## config.mk

```make
export PLATFORM = ihp-sg13g2
export DESIGN_NAME = axis_packet_tx
export DESIGN_NICKNAME = d
export VERILOG_FILES = /design/src/rtl/axis_packet_tx.sv
export SDC_FILE = /design/constraint.sdc
export NUM_CORES = 1
export LEC_CHECK = 0
export BUFFER_PORTS_ARGS = -buffer_cell sg13g2_buf_2
export CORE_AREA = 25 25 126 229
export DETAILED_ROUTE_END_ITERATION = 12
export DIE_AREA = 0 0 151 254
export PLACE_DENSITY_LB_ADDON = 0.25
export SLEW_MARGIN = 15
export SYNTH_ARGS = -nofsm -noshare
export SYNTH_HDL_FRONTEND = slang
export SYNTH_SLANG_ARGS = --single-unit
```

## constraint.sdc

```tcl
create_clock -name aclk -period 5.3 [get_ports aclk]
set_input_delay 0.265 -clock aclk [delete_from_list [all_inputs] [get_ports aclk]]
set_output_delay 0.265 -clock aclk [all_outputs]
set_load 0.1 [all_outputs]
```

## src/rtl/axis_packet_tx.sv

```systemverilog
// AXI-Stream packet transmitter: turns one command (length, id, dest, seed)
// into a registered packet of incrementing data with partial final tkeep.
module axis_packet_tx #(
  parameter int unsigned DWIDTH     = 32,
  parameter int unsigned TKEEPWIDTH = 4,
  parameter int unsigned TSTRBWIDTH = 4,
  parameter int unsigned TIDWIDTH   = 8,
  parameter int unsigned TDESTWIDTH = 8,
  parameter int unsigned LENWIDTH   = 16
) (
  input  logic                  aclk,
  input  logic                  areset,
  input  logic                  cmd_valid,
  output logic                  cmd_ready,
  input  logic [LENWIDTH-1:0]   cmd_len,
  input  logic [TIDWIDTH-1:0]   cmd_tid,
  input  logic [TDESTWIDTH-1:0] cmd_tdest,
  input  logic [DWIDTH-1:0]     cmd_seed,
  output logic [DWIDTH-1:0]     tdata,
  output logic                  tvalid,
  input  logic                  tready,
  output logic                  tlast,
  output logic [TKEEPWIDTH-1:0] tkeep,
  output logic [TSTRBWIDTH-1:0] tstrb,
  output logic                  tuser,
  output logic [TIDWIDTH-1:0]   tid,
  output logic [TDESTWIDTH-1:0] tdest,
  output logic                  busy,
  output logic                  pkt_done,
  output logic [15:0]           pkt_count
);

  localparam int unsigned BYTES = DWIDTH / 8;

  typedef enum logic [1:0] {
    IDLE = 2'd0,
    SEND = 2'd1,
    ZERO = 2'd2
  } state_t;

  state_t                state;
  logic [LENWIDTH-1:0]   beat;
  logic [LENWIDTH-1:0]   beat_next;
  logic [LENWIDTH-1:0]   last_beat;
  logic [TKEEPWIDTH-1:0] last_keep;

  logic [LENWIDTH-1:0]   cmd_last_beat;
  logic [LENWIDTH-1:0]   cmd_rem;
  logic [TKEEPWIDTH-1:0] cmd_keep;

  // Final beat index is (len-1)/BYTES, which never overflows LENWIDTH even
  // for the maximum length; it is only used when len is non-zero.
  assign cmd_last_beat = (cmd_len - LENWIDTH'(1)) / LENWIDTH'(BYTES);
  assign cmd_rem       = cmd_len % LENWIDTH'(BYTES);
  assign beat_next     = beat + LENWIDTH'(1);

  always_comb begin
    cmd_keep = '0;
    for (int unsigned i = 0; i < TKEEPWIDTH; i++) begin
      cmd_keep[i] = (cmd_rem == '0) || (LENWIDTH'(i) < cmd_rem);
    end
  end

  assign cmd_ready = (state == IDLE) && !areset;
  assign busy      = (state != IDLE);
  assign tstrb     = tkeep;

  always_ff @(posedge aclk) begin
    if (areset) begin
      state     <= IDLE;
      beat      <= '0;
      last_beat <= '0;
      last_keep <= '0;
      tdata     <= '0;
      tvalid    <= 1'b0;
      tlast     <= 1'b0;
      tkeep     <= '0;
      tuser     <= 1'b0;
      tid       <= '0;
      tdest     <= '0;
      pkt_done  <= 1'b0;
      pkt_count <= '0;
    end else begin
      pkt_done <= 1'b0;
      case (state)
        IDLE: begin
          if (cmd_valid) begin
            tid       <= cmd_tid;
            tdest     <= cmd_tdest;
            beat      <= '0;
            last_beat <= cmd_last_beat;
            last_keep <= cmd_keep;
            // Zero-length completes at acceptance; ZERO only holds off the next command.
            if (cmd_len == '0) begin
              state     <= ZERO;
              pkt_done  <= 1'b1;
              pkt_count <= pkt_count + 16'd1;
            end else begin
              state  <= SEND;
              tvalid <= 1'b1;
              tuser  <= 1'b1;
              tdata  <= cmd_seed;
              tlast  <= (cmd_last_beat == '0);
              tkeep  <= (cmd_last_beat == '0) ? cmd_keep : '1;
            end
          end
        end
        SEND: begin
          if (tready) begin
            if (tlast) begin
              state     <= IDLE;
              tvalid    <= 1'b0;
              tlast     <= 1'b0;
              tuser     <= 1'b0;
              pkt_done  <= 1'b1;
              pkt_count <= pkt_count + 16'd1;
            end else begin
              beat  <= beat_next;
              tdata <= tdata + DWIDTH'(1);
              tuser <= 1'b0;
              if (beat_next == last_beat) begin
                tlast <= 1'b1;
                tkeep <= last_keep;
              end
            end
          end
        end
        ZERO: begin
          state <= IDLE;
        end
        default: begin
          state <= IDLE;
        end
      endcase
    end
  end

endmodule

```

==> results.py <==
metrics = {
    "worst_setup_path": {
        "critPathSlowestCell": "nor2b_1",
        "worstPathCellList": "nor2b_1 -> and2_1 -> o21ai_1 -> a21oi_1 -> buf_1 -> buf_1 -> buf_1 -> o21ai_1 -> a22oi_1 -> nor2_1",
        "path_max_fanout": 8,
        "worstPathArrival_ns": 2.26,
        "cpLargestDelayFamily": "buffers and inverters",
        "cpPeakStageDelay_ns": 0.32,
        "criticalPathCategory": "register to register",
        "cpMostUsedCell": "buf_1",
        "critPathBufInv": 3,
        "required_ns": 5.48,
        "endpoint_kind": "register",
        "crit_path_start_kind": "register",
    },
    "synth": {
        "postSynthAreaPerCell_sq_um": 14.6,
        "netlist_area_sq_um": 12000,
        "syn_inst": 824,
        "synth_seq_cells": 108,
        "synth_ff_type": "dfrbpq_1",
        "ys_seq_area_frac": 0.441,
        "ys_types": 34,
        "ys_warn_count": 1,
    },
    "status": {
        "violations": "fanout limit",
        "outcome": "finished, violations left",
    },
    "place": {
        "gp_congestion": 0.543,
        "hpwl_mm": 21.8,
        "placed_area_sq_um": 13900,
        "place_ws_ns": 3.20,
        "portBuffers": 145,
    },
    "floorplan": {
        "die_w_um": 151,
        "die_height_um": 254,
        "design.core.area_sq_um": 20100,
        "die_area_sq_um": 38400,
        "io_pins": 146,
        "taps": 0,
        "start_util": 0.597,
        "rows": 53,
    },
    "timing": {
        "slew_headroom": 0.846,
        "finalHoldViolations": 0,
        "period_minus_slack_ns": 2.08,
        "drv_fanout": 1,
        "rsz0062_at_grt": "no",
        "finalCritPeriodShare": 0.393,
        "tns_ns": 0,
        "worstMarginPinSlew_ns": 0.387,
        "clock.fmax_mhz": 480,
        "slew_violations": 0,
        "worst_slack_ns": 3.22,
        "finalSetupViolations": 0,
        "fin_skew_ns": 0.00634,
    },
    "final_layout": {
        "antenna_cells": 0,
        "nets": 1148,
        "fin_util": 0.729,
        "design_area_sq_um": 14700,
        "drive_gt1_frac": 0.156,
        "syn2layout_area_growth_pct": 22.1,
    },
    "clock_network": {
        "cts_buffers": 17,
        "insertion_delay_ns": 0.30,
        "clock_path_buffers": 2,
        "cts_tree": "done",
        "cts_setup_buffers": 0,
        "clock_sinks": 108,
        "clockRootBuffer": "buf_8",
        "hold_buffers": 0,
        "clk_transition_reported_paths_ns": 0.03,
        "cts_resized": 0,
        "htreeDepth": 4,
    },
    "power_and_ir_drop": {
        "ir_worst_vdd_v": 0.00197,
        "p_leak_nw": 412,
        "power_density_nw_per_um2": 150,
        "total_power_w": 0.00219,
    },
    "global_route": {
        "grt_pass1_vias": 6125,
        "grt_remaining_overflow": 0,
        "grt_pass1_wl_mm": 41.1,
        "antenna_found_initial": 0,
        "grt_usage": 0.0955,
        "grt_max_degree": 17,
    },
    "detailed_routing": {
        "dr_wl_metal3_mm": 11.4,
        "wl_metal2_mm": 14.3,
        "drtAntennaViolNets": 0,
        "route.detailed.drc": 0,
        "wl_metal4_mm": 1.27,
        "vias": 6480,
        "routed_via_density": 5.99,
        "firstDrtPassIters": 5,
        "first_iter_violations": 412,
        "routedWlPerCell_um": 24.9,
        "wl_mm": 27.0,
    },
    "run": {
        "cap_viol_max_count": 0,
    },
    "worst_hold_path": {
        "hold_path.class": "input pin to register",
    },
}
[final timing paths]
kind,start,to,slack [ns],depth (start not counted)
worst max-delay path,state[0]$_SDFFE_PP0P_,tdata[1]$_SDFFE_PP0P_,3.22,10
worst min-delay path,cmd_tdest[1],tdest[1]$_SDFFE_PP0P_,0.13,3
worst max register to register,state[0]$_SDFFE_PP0P_,tdata[1]$_SDFFE_PP0P_,3.22,10
worst min register to register,tdest[4]$_SDFFE_PP0P_,tdest[4]$_SDFFE_PP0P_,0.29,2
[where the power goes]
group	switching, W	internal [W]	total [W]
sequential	0.0000255	0.00116	0.00118
combinational	0.000237	0.0000845	0.000322
clock	0.000236	0.000454	0.000691
total	0.000499	0.00169	0.00219
[cells in the mapped netlist, types with 6 or more instances]
library cell | count | area [sq um]
mux2_1 | 8 | 145
and2_1 | 25 | 227
a22oi_1 | 23 | 250
a21o_1 | 9 | 114
a221oi_1 | 6 | 87.1
xor2_1 | 17 | 247
nor2b_1 | 9 | 81.6
nand2_1 | 76 | 552
a21oi_1 | 94 | 853
o21ai_1 | 72 | 653
nand3b_1 | 8 | 102
nand4_1 | 27 | 294
nand3_1 | 23 | 209
inv_1 | 30 | 163
nand2b_1 | 17 | 154
xnor2_1 | 22 | 319
buf_2 | 12 | 109
nor2_1 | 86 | 624
nor4_1 | 9 | 98.0
dfrbpq_1 | 108 | 5290
or2_1 | 7 | 63.5
buf_1 | 63 | 457
nor3_1 | 34 | 308
and3_1 | 15 | 191
[per-layer routing]
metal / track usage / part of all wire / vias up
Metal2: 0.253 / 0.53 / 2937
Metal5: 0 / 0.00041 / -
Metal3: 0.139 / 0.42 / 214
Metal4: 0.00129 / 0.047 / 2
Metal1: - / - / 3327
[placed cells by master (no fill, tap or decap), types with 9 or more instances in the layout]
cell type / n
a21oi_1: 94
nor2_1: 86
nand2_1: 76
a21o_1: 9
buf_16: 16
nand2b_1: 17
nand3_1: 23
nor2b_1: 9
nor3_1: 34
buf_2: 145
dfrbpq_1: 108
o21ai_1: 72
and3_1: 15
inv_1: 34
a22oi_1: 23
buf_1: 64
xnor2_1: 22
nor4_1: 9
and2_1: 25
tiehi: 108
nand4_1: 27
xor2_1: 17
[worst min-delay path: stages]
cell	delay [ns]
buf_2	0.06
nand2_1	0.03
a21oi_1	0.05
[logic make-up after synthesis]
family                    share of synthesized area
and+or+nand+nor                               0.266
AOI/OAI and AO/OA                             0.163
buffers and inverters                        0.0697
DFF                                           0.441
xor gates and xnor gates                     0.0472
muxes                                        0.0121
other                                      0.000605
[layout make-up]
cell class / instances / area (sq um)
clock inverters: 4 / 21.8
flip-flops and latches: 108 / 5290
inverters: 30 / 163
repair buffers: 209 / 1780
tie cells: 108 / 784
clock buffers: 17 / 749
fillers: 981 / 5450
multi-input cells: 606 / 5860
[registers in the layout, indices dropped and copies added, names as in the netlist]
name	flops
pkt_done	1
tvalid	1
pkt_count	16
tdest	8
tlast	1
beat	16
last_keep	4
tuser	1
state	2
tid	8
tdata	32
tkeep	4
last_beat	14
[per-stage QoR]
stage,instances,hold WS (ns)
final,1082,0.135
after global routing,1082,0.0777
after CTS,1082,0.108
after detailed placement,1061,0.289
after global placement,1061,0.286
after floorplan,931,0.259
(Power assumes the default switching activity.)
